`config.mk`:
```
export PLATFORM = asap7
export DESIGN_NAME = game_supervisor
export DESIGN_NICKNAME = d
export VERILOG_FILES = /design/src/rtl/game_supervisor.sv
export SDC_FILE = /design/constraint.sdc
export NUM_CORES = 1
export LEC_CHECK = 0
export ABC_CLOCK_PERIOD_IN_PS = 560
export BUFFER_PORTS_ARGS = -buffer_cell BUFx2_ASAP7_75t_R
export CORE_MARGIN = 1
export CORE_UTILIZATION = 55
export CORNER = WC
export DETAILED_ROUTE_END_ITERATION = 12
export PLACE_DENSITY = 0.76
export SLEW_MARGIN = 25
export SYNTH_ARGS = -nofsm -noshare
export SYNTH_HDL_FRONTEND = slang
export SYNTH_SLANG_ARGS = --single-unit
```
`constraint.sdc`:
```
# times in ps, capacitances in fF
create_clock -name clk -period 560 [get_ports clk]
set_input_delay 84 -clock clk [delete_from_list [all_inputs] [get_ports clk]]
set_output_delay 84 -clock clk [all_outputs]
set_load 0.5 [all_outputs]
```
`src/rtl/game_supervisor.sv`:
```
`default_nettype none
// ============================================================================
// Module      : game_supervisor
// Description : Pong game-flow controller. Conditions the enter button,
//               divides clk into single-cycle tick strobes, sequences the
//               START/SERVE/PLAY/PAUSE/OVER screens, keeps per-player scores
//               and flags the winner.
// Revision    : 1.0 - initial release
// ============================================================================
module game_supervisor #(
  parameter int TICK_DIV        = 6000,
  parameter int DEBOUNCE_CYCLES = 60000,
  parameter int NUM_PLAYERS     = 2,
  parameter int SCORE_W         = 4,
  parameter int WIN_SCORE       = 9,
  parameter int SERVE_TICKS     = 60
) (
  input  logic                           clk,
  input  logic                           reset,
  input  logic                           button_enter,
  input  logic [NUM_PLAYERS-1:0]         point,
  input  logic                           pause_sel,
  output logic                           tick_game,
  output logic                           tick_menu,
  output logic                           enable_start,
  output logic                           enable_pause,
  output logic                           enable_game,
  output logic                           enable_over,
  output logic                           serve,
  output logic                           round_reset,
  output logic [NUM_PLAYERS*SCORE_W-1:0] score,
  output logic [NUM_PLAYERS-1:0]         winner
);

  localparam int DIV_W = $clog2(TICK_DIV);
  localparam int DEB_W = $clog2(DEBOUNCE_CYCLES + 1);
  localparam int SRV_W = $clog2(SERVE_TICKS + 1);
  localparam int IDX_W = $clog2(NUM_PLAYERS);

  localparam logic [DIV_W-1:0]   DIV_LAST = DIV_W'(TICK_DIV - 1);
  localparam logic [DEB_W-1:0]   DEB_LAST = DEB_W'(DEBOUNCE_CYCLES);
  localparam logic [SRV_W-1:0]   SRV_LOAD = SRV_W'(SERVE_TICKS);
  localparam logic [SRV_W-1:0]   SRV_ONE  = SRV_W'(1);
  localparam logic [SCORE_W-1:0] SCORE_ONE = SCORE_W'(1);
  localparam logic [SCORE_W-1:0] WIN_VAL  = SCORE_W'(WIN_SCORE);

  typedef enum logic [2:0] {
    ST_START = 3'd0,
    ST_SERVE = 3'd1,
    ST_PLAY  = 3'd2,
    ST_PAUSE = 3'd3,
    ST_OVER  = 3'd4
  } state_t;

  // Button conditioning
  logic [1:0]       sync_q;
  logic [DEB_W-1:0] deb_cnt;
  logic             deb_level;
  logic             deb_prev;
  logic             enter_pulse;

  // Tick divider
  logic [DIV_W-1:0] div_cnt;
  logic             strobe;

  // Game flow
  state_t           state;
  state_t           next_state;
  logic [SRV_W-1:0] serve_cnt;
  logic [SCORE_W-1:0] score_q [NUM_PLAYERS];

  logic               any_point;
  logic [IDX_W-1:0]   hit_idx;
  logic [SCORE_W-1:0] hit_score;
  logic               hit_wins;

  logic start_round;
  logic dec_serve;
  logic clear_scores;
  logic score_inc;
  logic set_winner;

  // Two-flop synchroniser for the asynchronous button
  always_ff @(posedge clk) begin
    if (reset) begin
      sync_q <= 2'b00;
    end else begin
      sync_q <= {sync_q[0], button_enter};
    end
  end

  // Debounce: the accepted level flips only after DEBOUNCE_CYCLES+1 consecutive disagreeing samples
  always_ff @(posedge clk) begin
    if (reset) begin
      deb_cnt   <= '0;
      deb_level <= 1'b0;
      deb_prev  <= 1'b0;
    end else begin
      deb_prev <= deb_level;
      if (sync_q[1] == deb_level) begin
        deb_cnt <= '0;
      end else if (deb_cnt == DEB_LAST) begin
        deb_level <= sync_q[1];
        deb_cnt   <= '0;
      end else begin
        deb_cnt <= deb_cnt + 1'b1;
      end
    end
  end

  assign enter_pulse = deb_level & ~deb_prev;

  // Free-running divider; never disturbed by screen changes
  always_ff @(posedge clk) begin
    if (reset) begin
      div_cnt <= '0;
    end else if (div_cnt == DIV_LAST) begin
      div_cnt <= '0;
    end else begin
      div_cnt <= div_cnt + 1'b1;
    end
  end

  assign strobe = (div_cnt == DIV_LAST);

  // Lowest-index scorer wins a simultaneous point; higher bits are dropped
  always_comb begin
    hit_idx   = '0;
    hit_score = '0;
    for (int i = NUM_PLAYERS - 1; i >= 0; i--) begin
      if (point[i]) begin
        hit_idx   = IDX_W'(i);
        hit_score = score_q[i];
      end
    end
  end

  assign any_point = |point;
  assign hit_wins  = ((hit_score + SCORE_ONE) == WIN_VAL);

  // Screen sequencing: next state and one-cycle control requests
  always_comb begin
    next_state   = state;
    start_round  = 1'b0;
    dec_serve    = 1'b0;
    clear_scores = 1'b0;
    score_inc    = 1'b0;
    set_winner   = 1'b0;
    case (state)
      ST_START: begin
        if (enter_pulse) begin
          next_state   = ST_SERVE;
          clear_scores = 1'b1;
          start_round  = 1'b1;
        end
      end
      ST_SERVE: begin
        if (strobe) begin
          dec_serve = 1'b1;
          if (serve_cnt <= SRV_ONE) begin
            next_state = ST_PLAY;
          end
        end
      end
      ST_PLAY: begin
        if (any_point) begin
          score_inc = 1'b1;
          if (hit_wins) begin
            next_state = ST_OVER;
            set_winner = 1'b1;
          end else begin
            next_state  = ST_SERVE;
            start_round = 1'b1;
          end
        end else if (enter_pulse) begin
          next_state = ST_PAUSE;
        end
      end
      ST_PAUSE: begin
        if (enter_pulse) begin
          next_state = pause_sel ? ST_START : ST_PLAY;
        end
      end
      ST_OVER: begin
        if (enter_pulse) begin
          next_state = ST_START;
        end
      end
      default: begin
        next_state = ST_START;
      end
    endcase
  end

  // State register
  always_ff @(posedge clk) begin
    if (reset) begin
      state <= ST_START;
    end else begin
      state <= next_state;
    end
  end

  // Serve countdown, loaded whenever a new round begins
  always_ff @(posedge clk) begin
    if (reset) begin
      serve_cnt <= '0;
    end else if (start_round) begin
      serve_cnt <= SRV_LOAD;
    end else if (dec_serve && serve_cnt != '0) begin
      serve_cnt <= serve_cnt - 1'b1;
    end
  end

  // Registered recentre pulse for the cycle after a round starts
  always_ff @(posedge clk) begin
    if (reset) begin
      round_reset <= 1'b0;
    end else begin
      round_reset <= start_round;
    end
  end

  // Per-player scores; saturate at WIN_SCORE so they can never wrap
  always_ff @(posedge clk) begin
    for (int i = 0; i < NUM_PLAYERS; i++) begin
      if (reset || clear_scores) begin
        score_q[i] <= '0;
      end else if (score_inc && hit_idx == IDX_W'(i) && score_q[i] != WIN_VAL) begin
        score_q[i] <= score_q[i] + SCORE_ONE;
      end
    end
  end

  // Winner is only ever visible while the OVER screen is shown
  always_ff @(posedge clk) begin
    if (reset) begin
      winner <= '0;
    end else if (set_winner) begin
      winner <= NUM_PLAYERS'(1) << hit_idx;
    end else if (next_state != ST_OVER) begin
      winner <= '0;
    end
  end

  for (genvar g = 0; g < NUM_PLAYERS; g++) begin : g_score_pack
    assign score[g*SCORE_W +: SCORE_W] = score_q[g];
  end

  assign tick_game    = strobe & (state == ST_PLAY);
  assign tick_menu    = strobe & (state != ST_PLAY);
  assign enable_start = (state == ST_START);
  assign enable_pause = (state == ST_PAUSE);
  assign enable_game  = (state == ST_SERVE) | (state == ST_PLAY);
  assign enable_over  = (state == ST_OVER);
  assign serve        = (state == ST_SERVE);

endmodule
`default_nettype wire
```
`asap7_excerpts/config.mk`:
```
# Excerpt of asap7/config.mk
# The design's config.mk overrides what is set with ?=.
export DONT_USE_CELLS          = *x1p*_ASAP7* *xp*_ASAP7*
export DONT_USE_CELLS          += SDF* ICG*
export IO_PLACER_H             ?= M4
export IO_PLACER_V             ?= M5
export PLACE_DENSITY ?= 0.60
export MIN_ROUTING_LAYER       ?= M2
export MIN_CLK_ROUTING_LAYER   ?= M4
export MAX_ROUTING_LAYER       ?= M7
```
`asap7_excerpts/tech.lef`:
```
# Excerpt of asap7/lef/asap7_tech_1x_201209.lef
LAYER M2
  TYPE ROUTING ;
  DIRECTION HORIZONTAL ;
  WIDTH 0.018 ;
  PITCH 0.045 0.036 ;
END M2
LAYER M3
  TYPE ROUTING ;
  DIRECTION VERTICAL ;
  PITCH 0.036 ;
  WIDTH 0.018 ;
END M3
LAYER M4
  TYPE ROUTING ;
  DIRECTION HORIZONTAL ;
  PITCH 0.048 ;
  WIDTH 0.024 ;
END M4
LAYER M5
  TYPE ROUTING ;
  DIRECTION VERTICAL ;
  PITCH 0.048 ;
  WIDTH 0.024 ;
END M5
LAYER M6
  TYPE ROUTING ;
  DIRECTION HORIZONTAL ;
  PITCH 0.064 ;
  WIDTH 0.032 ;
END M6
LAYER M7
  TYPE ROUTING ;
  DIRECTION VERTICAL ;
  PITCH 0.064 ;
  WIDTH 0.032 ;
  TYPE ROUTING ;
  DIRECTION VERTICAL ;
END M7
# Excerpt of asap7/lef/asap7sc7p5t_28_R_1x_220121a.lef
SITE asap7sc7p5t
  CLASS CORE ;
  SIZE 0.054 BY 0.270 ;
END asap7sc7p5t
```
`asap7_excerpts/setRC.tcl`:
```
# Excerpt of asap7/setRC.tcl
# Resistance in kohm and capacitance in fF, per um of wire. Final timing uses extracted values instead.
set_layer_rc -layer M2 -resistance 4.62311E-02 -capacitance 1.84542E-01
set_layer_rc -layer M3 -resistance 3.63251E-02 -capacitance 1.53955E-01
set_layer_rc -layer M4 -resistance 2.03083E-02 -capacitance 1.89434E-01
set_layer_rc -layer M5 -resistance 1.93005E-02 -capacitance 1.71593E-01
set_layer_rc -layer M6 -resistance 1.18619E-02 -capacitance 1.76146E-01
set_layer_rc -layer M7 -resistance 1.25311E-02 -capacitance 1.47030E-01
set_wire_rc -signal -resistance 3.23151E-02 -capacitance 1.73323E-01
set_wire_rc -clock -resistance 5.13971E-02 -capacitance 1.44549E-01
```
`asap7_excerpts/cells.lib`:
```
/* Excerpt of the cell library that the flow read, with its values unchanged. Cells: for some kinds
   of gate, the type with the most total area after synthesis of run 1. Some cells of the worst
   setup path after synthesis of run 1 are included. Delay tables are given for some arcs of that
   path. All files have the units and conditions of the first. Everything else is left out. */
/* asap7/lib/NLDM/asap7sc7p5t_INVBUF_RVT_SS_nldm_220122.lib.gz */
library (asap7sc7p5t_INVBUF_RVT_SS_nldm_211120) {
  delay_model : table_lookup;
  capacitive_load_unit (1,ff);
  leakage_power_unit : "1pW";
  time_unit : "1ps";
  voltage_unit : "1V";
  nom_temperature : 100;
  nom_voltage : 0.63;
  operating_conditions (PVT_0P63V_100C) {
    process : 1;
    temperature : 100;
    voltage : 0.63;
  }
  lu_table_template (delay_template_7x7_x1) {
    variable_1 : input_net_transition;
    variable_2 : total_output_net_capacitance;
  }
  cell (BUFx6f_ASAP7_75t_R) {
    area : 0.1458;
    pin (Y) {
      direction : output;
      function : "A";
      max_capacitance : 184.32;
      timing () {
        related_pin : "A";
        timing_sense : positive_unate;
        timing_type : combinational;
        cell_fall (delay_template_7x7_x1) {
          index_1 ("5, 10, 20, 40, 80, 160, 320");
          index_2 ("2.88, 5.76, 11.52, 23.04, 46.08, 92.16, 184.32");
          values ( \
            "23.4347, 26.8166, 32.4494, 42.4492, 61.4884, 99.0754, 174.014", \
            "25.3251, 28.6431, 34.2268, 44.2316, 63.2571, 100.827, 175.808", \
            "28.8082, 32.1925, 37.8381, 47.8333, 66.8814, 104.484, 179.415", \
            "35.6888, 39.0962, 44.7122, 54.6717, 73.7153, 111.175, 186.126", \
            "45.8207, 49.4843, 55.4354, 65.6246, 84.6795, 122.125, 197.015", \
            "59.1864, 63.2342, 69.599, 80.1976, 99.4632, 136.81, 211.456", \
            "76.2117, 80.7925, 87.8708, 99.0524, 118.571, 156.154, 230.7" \
          );
        }
      }
    }
    pin (A) {
      direction : input;
      capacitance : 1.11924;
    }
  }
}
/* asap7/lib/NLDM/asap7sc7p5t_SEQ_RVT_SS_nldm_220123.lib */
library (asap7sc7p5t_SEQ_RVT_SS_nldm_220123) {
  lu_table_template (delay_template_7x7) {
    variable_1 : input_net_transition;
    variable_2 : total_output_net_capacitance;
  }
  cell (DFFHQNx1_ASAP7_75t_R) {
    area : 0.2916;
    leakage_power () {
      value : 3148.24;
    }
    pin (QN) {
      direction : output;
      function : "IQN";
      max_capacitance : 46.08;
      timing () {
        related_pin : "CLK";
        timing_sense : non_unate;
        timing_type : rising_edge;
        cell_fall (delay_template_7x7) {
          index_1 ("5, 10, 20, 40, 80, 160, 320");
          index_2 ("0.72, 1.44, 2.88, 5.76, 11.52, 23.04, 46.08");
          values ( \
            "68.9433, 77.2515, 90.3294, 109.369, 140.568, 197.644, 309.42", \
            "70.7562, 79.0601, 92.1511, 111.196, 142.39, 199.458, 311.233", \
            "74.375, 82.6789, 95.7604, 114.813, 145.952, 203.077, 314.854", \
            "81.2066, 89.5065, 102.591, 121.647, 152.842, 209.916, 321.694", \
            "91.8459, 100.137, 113.216, 132.27, 163.476, 220.554, 332.333", \
            "106.723, 115.02, 128.135, 147.19, 178.431, 235.508, 347.295", \
            "127.73, 135.986, 149.019, 168.13, 199.333, 256.593, 368.331" \
          );
        }
      }
    }
    pin (CLK) {
      direction : input;
      capacitance : 0.446638;
    }
    pin (D) {
      direction : input;
      capacitance : 0.524726;
    }
    ff (IQN,IQNN) {
      clocked_on : "CLK";
      next_state : "!D";
    }
  }
}
/* asap7/lib/NLDM/asap7sc7p5t_SIMPLE_RVT_SS_nldm_211120.lib.gz */
library (asap7sc7p5t_SIMPLE_RVT_SS_nldm_211120) {
  cell (AND3x1_ASAP7_75t_R) {
    area : 0.08748;
    leakage_power () {
      value : 1507.8;
    }
    pin (Y) {
      direction : output;
      function : "(A * B * C)";
      max_capacitance : 46.08;
    }
    pin (A) {
      direction : input;
      capacitance : 0.548668;
    }
    pin (B) {
      direction : input;
      capacitance : 0.511133;
    }
    pin (C) {
      direction : input;
      capacitance : 0.510343;
    }
  }
  cell (NAND2x1_ASAP7_75t_R) {
    area : 0.08748;
    leakage_power () {
      value : 1019.9;
    }
    pin (Y) {
      direction : output;
      function : "(!A) + (!B)";
      max_capacitance : 46.08;
    }
    pin (A) {
      direction : input;
      capacitance : 0.924899;
    }
    pin (B) {
      direction : input;
      capacitance : 0.924444;
    }
  }
  cell (NOR2x1_ASAP7_75t_R) {
    area : 0.08748;
    leakage_power () {
      value : 1352.53;
    }
    pin (Y) {
      direction : output;
      function : "(!A * !B)";
      max_capacitance : 46.08;
    }
    pin (A) {
      direction : input;
      capacitance : 0.940205;
    }
    pin (B) {
      direction : input;
      capacitance : 0.955654;
    }
  }
  cell (OR3x1_ASAP7_75t_R) {
    area : 0.08748;
    leakage_power () {
      value : 1201.74;
    }
    pin (Y) {
      direction : output;
      function : "(A) + (B) + (C)";
      max_capacitance : 46.08;
    }
    pin (A) {
      direction : input;
      capacitance : 0.549179;
    }
    pin (B) {
      direction : input;
      capacitance : 0.510903;
    }
    pin (C) {
      direction : input;
      capacitance : 0.511424;
    }
  }
}
```
; ---- The excerpt's cells in the synthesized netlist of run 1
[synth_cell_usage]
columns = cell_type, n, area_um2
row1 = DFFHQNx1, 53, 15.455
row2 = AND3x1, 32, 2.799
row3 = OR3x1, 21, 1.837
row4 = NAND2x1, 18, 1.575
row5 = NOR2x1, 17, 1.487
row6 = BUFx6f, 2, 0.292
row7 = other types (25), 172, 17.511
row8 = all cells, 315, 40.955

; ---- Slew, load and delay along the worst setup path after synthesis of run 1
; Ideal clock, no wire load.
[synth_launch]
path_type = register to register
launch_clk_at_ps = 0.0
[synth_path_arcs]
columns = cell_type, pins, edges, in_slew_ps, load_cap_fF, cell_delay_ps, out_arrival_ps
row1 = DFFHQNx1, CLK to QN, rise to fall, 0.0, 2.87, 88.4, 88.4
row2 = OR5x1, E to Y, fall to fall, 54.9, 4.02, 104.1, 192.6
row3 = OR5x1, C to Y, fall to fall, 60.0, 1.12, 80.7, 273.3
row4 = BUFx6f, A to Y, fall to fall, 30.9, 5.36, 35.5, 308.7
row5 = AND2x4, B to Y, fall to fall, 16.7, 3.99, 33.0, 341.8
row6 = OA211x2, C to Y, fall to fall, 18.6, 1.12, 58.4, 400.1
row7 = BUFx6f, A to Y, fall to fall, 22.9, 0.52, 27.0, 427.2
[synth_capture]
arrival_ps = 427.2
required_time_ps = 552.1
slack_ps = 124.9

==> impl_results.md, run 1 <==
- Worst Path Max Fanout: 8
- First drt pass iteration count: 3
- WL final: roughly 700 um
- HP Class: input pin to flop
- Clk sinks: 53
- Register bit count reported by yosys: 53
- DP Area: 43.0 um2
- GR Util All Layers: 0.0779
- Via count: 2945
- GPL Wtd Cong: 0.582
- Power, Total: 147 uW
- Maximum vdd drop: between 1000 and 1500 uV
- Total placed cells including tap cells: 382
- Core Footprint: 71.9 um2
- Critical path class: flop to output port
- FF-to-FF path depth: 4
- Final hold viol count: 0
- Max-Cap Viols: 0
- DR WL M3: 344 um
- Pwr dens: 3300 nW/um2
- HPWL Detailed: 502 um
- Area growth, synth to finish: 8.83%
- CTS tree: built
- Setup Skew: 11.1 ps
- WHS Path Cells: 2
- Grt total ovfl: 0
- Crit path time final: 541 ps
- Post-synthesis sequential area ratio: 0.377
- Leakage power: ~600 nW
- Final setup violation count: 0
- Relative slew slack: 0.574
- Routed Antenna Nets: 0
- DR iter-0 viols: 170
- TritonCTS buffer count: 5
- CP Data Arrival Time: 457 ps
- Initial core utilization: 0.570
- Most frequent cells in the layout: 53 x DFFHQNx1, 38 x BUFx2, 32 x AND3x1
- Min Hold Slack: 11.4 ps
- DR WL M4: 50 um
- Req. time, crit path: 476 ps
- Synth Flop Type: DFFHQNx1
- Crit path capture type: output port
- Top cells by area, synth: DFFHQNx1 38%, AND3x1 6.8%, OR3x1 4.5%, NAND2x1 3.8%, OR5x1 3.7%
- Most common cell after layout, fill and taps aside: DFFHQNx1
- Vias in the first global route: 2719
- Syn avg cell area: between 0.1 and 0.15 um2
- Sum Neg Setup Slack: 0 ps
- Area leader, netlist: DFFHQNx1
- Ports: 24
- Wl on M2: 287 um
- RSZ-0062 raised after global routing: no
- Post-Syn Instances: 315
- Slew Viols, Final: 0
- Die area: 113 um2
- H-tree levels: 2
- Synth unique cells: 31
- # rows: 31
- Post-synthesis cell area: around 41 um2
- Async S/R FF share, synth: 0
- Largest net degree at the start of global routing: 17
- Final worst path period share: 0.967
- Reg clk slew, reported paths: 73 ps
- Nets: 341
- Layout cell share with drive strength beyond 1: 0.283
- CP Launch Type: flop
- Clk Latency, worst-skew pair: 89 ps
- Finished Layout Cells: 398
- Worst slew pin tran: 136 ps
- Die X-Extent: 10.6 um
- Root Buffer: BUFx2
- I/O Buffers: 23
- Area share of the largest cell type after synthesis: 0.377
- Die height: 10.6 um
- Vias/cell: 7.40
- ANT cells: 0
- Synthesized Nets: 321
- Max layer used: M5
- Routed wire per std cell: 1.75 um
- Clk buf depth: 2
- First-pass GRT wire length: 1.18 mm
- Peak Freq: 1.85 GHz
- Run status: finished clean
- Fin area: roughly 45 um2
- DRC: 0
- Yosys warns: 1
==> layer usage <==
layer,vias up,track usage
M7,-,0
M6,0,0
M5,0,0.0200
M4,22,0.0189
M3,172,0.157
M2,1575,0.182
M1,1176,-
==> flip-flops by register name, summed over array words and instances, names as in the netlist <==
register     cells
deb_cnt         16
winner           2
state            3
deb_prev         1
sync_q           2
deb_level        1
round_reset      1
div_cnt         13
score_q          8
serve_cnt        6
==> final timing paths <==
check	to	slack, ps	from
worst max-delay path	tick_game	19	div_cnt[6]
worst min-delay path	sync_q[0]	11	button_enter
worst max register to register	deb_cnt[11]	121	deb_cnt[0]
worst min register to register	sync_q[1]	64	sync_q[0]
==> synth_stat cells (all sizes together) (9+ instances only) <==
cell    instances
NAND2          18
OR4            13
AND5           10
INV            29
DFFHQN         53
OR5            13
AND4            9
OR3            21
BUF            20
AND3           32
OAI21          12
NOR2           17
AND2           14
==> power breakdown <==
group	switching (mW)	total, mW	internal [mW]
Clock	0.0280	0.0525	0.0245
Sequential	0.000366	0.0889	0.0884
Combinational	0.00315	0.00583	0.00225
==> logic make-up (layout without fill, tap and decap cells) <==
group	after synthesis	in the layout	share of synthesized area
AND/OR/NAND/NOR	155	155	0.360
flip-flops	53	53	0.377
AO/OA/AOI/OAI	49	49	0.157
buffers and inverters	49	70	0.0701
XOR/XNOR	9	9	0.0352
==> cell type report <==
class	instances	area, um2
clock buffers	7	0.919
clock inverters	1	0.0729
fillers	359	27.3
inverters	29	1.27
multi-input cells	213	22.6
flip-flops and latches	53	15.5
well taps	62	1.81
repair buffers	33	2.41
==> what timing repair did <==
action                                  4_1_cts  5_1_grt
gates cloned                                  0        0
endpoints found under the setup margin        2        2
gates resized for setup                       1        0
pin swaps                                     0        2
hold buffers                                  0        0
setup buffers                                 5        3
==> worst max-delay path, stage by stage (launching register included) <==
cell,delay [ps]
DFFHQNx1,129
OR4x1,71
OR5x2,111
NOR2x1,25
BUFx2,31
==> through the flow <==
stage	setup slack, ps	util
2_1_floorplan	125	-
3_3_place_gp	97.5	0.598
6_report	18.7	0.620
3_5_place_dp	90.4	0.598
5_1_grt	0.0223	0.620
4_1_cts	7.83	0.617
Note: power is estimated with default switching activity, not from simulation.
==> inputs of run 2 (changes only) <==
Settings changed: CELL_PAD_IN_SITES_DETAIL_PLACEMENT set to 1, CELL_PAD_IN_SITES_GLOBAL_PLACEMENT set to 1, CORE_UTILIZATION 55 to 48, PLACE_DENSITY 0.76 to not set, PLACE_DENSITY_LB_ADDON set to 0.1.
==> run 2 against run 1 <==
Compared with the run above: clock power shrank 25%; count of clock-buffer cells in the layout is the same; clock skew is essentially flat; fmax grew 1.0%; global-route usage shrank 0.19 points; wire length grew 9.7%; core utilization shrank 7.7 points; setup slack gained 5.4 ps; worst hold slack gained 1.0 ps; largest power group unchanged; highest routed layer unchanged.
==> impl_results.md, run 2 (same netlist as run 1, synthesis figures left out) <==
- Run status: finished clean
- TritonCTS buffer count: 5
- Req. time, crit path: 476 ps
- Crit path capture type: output port
- Reg clk slew, reported paths: 72 ps
- CTS Hold Bufs: 0
- Area of the multi-input gates: roughly 23 um2
- Slew Viols, Final: 0
- Worst slew pin tran: 140 ps
- Via count: approximately 2900
- Leakage power: 585 nW
- Vias/cell: 7.14
- GPL Wtd Cong: 0.543
- Setup Skew: about 11 ps
- Critical path class: flop to output port
- Area growth, synth to finish: 8.58%
- Maximum vdd drop: 989 uV
- Ports: 24
- Root Buffer: BUFx2
- DR iter-0 viols: 72
- Pwr dens: 3010 nW/um2
- DRC: 0
- Largest delay contributor family on the critical path: simple AND/OR/NAND/NOR gates
- Crit path time final: 536 ps
- First drt pass iteration count: 3
- Relative slew slack: 0.564
- Die area: around 130 um2
- Fillers: 588
- Peak Freq: 1.87 GHz
- GR Util All Layers: 0.0760
- Power, Total: 134 uW
- Largest net degree at the start of global routing: 17
- Fin area: about 44 um2
- Layout Utilization: 0.544
- Critical path's largest stage delay: 121 ps
- RSZ-0062 raised after global routing: no
- Sum Neg Setup Slack: 0 ps
- Initial core utilization: 0.501
- Layout cell share with drive strength beyond 1: 0.287
- Register area: 15.5 um2
- Max-Cap Viols: 0
- Final worst path period share: 0.957
- Most frequent cells in the layout: 53 x DFFHQNx1, 41 x BUFx2, 32 x AND3x1
- Clk sinks: 53
- Routed Antenna Nets: 0
- WL final: 766 um
- Vias in the first global route: 2764
- First-pass GRT wire length: 1.26 mm
- H-tree levels: 2
- DP Area: around 43 um2
- Biggest regs: deb_cnt x16, div_cnt x13, score_q x8
- Final setup violation count: 0
- Nets: 343
- # rows: 33
- Biggest register: deb_cnt
- DR WL M3: 381 um
- CTS tree: built
- Core Footprint: about 82 um2
- CP Data Arrival Time: 452 ps
- HPWL Detailed: 561 um
- ANT cells: 0
- Max reg flops: 16
- CP Launch Type: flop
- Worst Path Max Fanout: 8
- Most common cell after layout, fill and taps aside: DFFHQNx1
- Grt total ovfl: 0
- Final hold viol count: 0
- Wl on M2: around 330 um
- HP Class: input pin to flop
- CP max stage cell: DFFHQNx1
- DR WL M4: 41 um
- I/O Buffers: 23
- CP cell instances: OR4x1 > OR5x2 > NOR2x1 > BUFx2
- Routed wire per std cell: 1.90 um
- Critical path buffer and inverter count: 1
- Die X-Extent: about 11 um
- Die height: about 11 um
- Clk buf depth: 2
- Clk Latency, worst-skew pair: just under 90 ps
[run 2: cell count changes in the layout (fill, tap and decap cells not counted)]
cell and delta:
BUFx24 -1, BUFx2 +3
[run 2: power by group]
| part | internal, mW | switching, mW |
|---|---|---|
| sequential | 0.0884 | 0.000363 |
| clock | 0.0118 | 0.0275 |
| combinational | 0.00225 | 0.00313 |
| total | 0.102 | 0.0310 |
[run 2: worst paths after layout]
path / from / end / slack [ps] / depth (start not counted)
worst max-delay path: div_cnt[10] / tick_menu / 24 / 4
worst min-delay path: button_enter / sync_q[0] / 12 / 2
worst max register to register: deb_cnt[0] / deb_cnt[11] / 122 / 4
worst min register to register: sync_q[0] / sync_q[1] / 67 / 1
[run 2: through the flow]
| stage | instances | hold WS (ps) | worst slack (ps) |
|---|---|---|---|
| finish | 404 | 12.4 | 24.1 |
| global route | 404 | 0.852 | 0.947 |
| CTS | 399 | 9.00 | 4.06 |
| detailed placement | 386 | 72.8 | 88.5 |
| global placement | 386 | 72.0 | 92.8 |
| floorplan | 315 | 71.7 | 125 |
[run 2: final cells by class]
cell class                 instances  share of cell area
multi-input combinational        213               0.509
sequential                        53               0.348
timing repair buffer              35              0.0574
tap                               66              0.0433
inverter                          29              0.0285
clock buffer                       7              0.0125
clock inverter                     1             0.00164
[run 2: layer usage]
layer  vias up  track usage  part of all wire
M5           0       0.0164             0.018
M1        1180            -                 -
M7           -            0                 0
M2        1593        0.183              0.43
M3          94        0.151              0.50
M4          16       0.0190             0.054
M6           0            0                 0
[run 2: timing repair]
action | in CTS | in global routing
hold endpoints to repair | 0 | 0
setup buffers | 5 | 5
setup endpoints to repair | 2 | 2
gates resized for setup | 1 | 0
pin swaps | 0 | 1
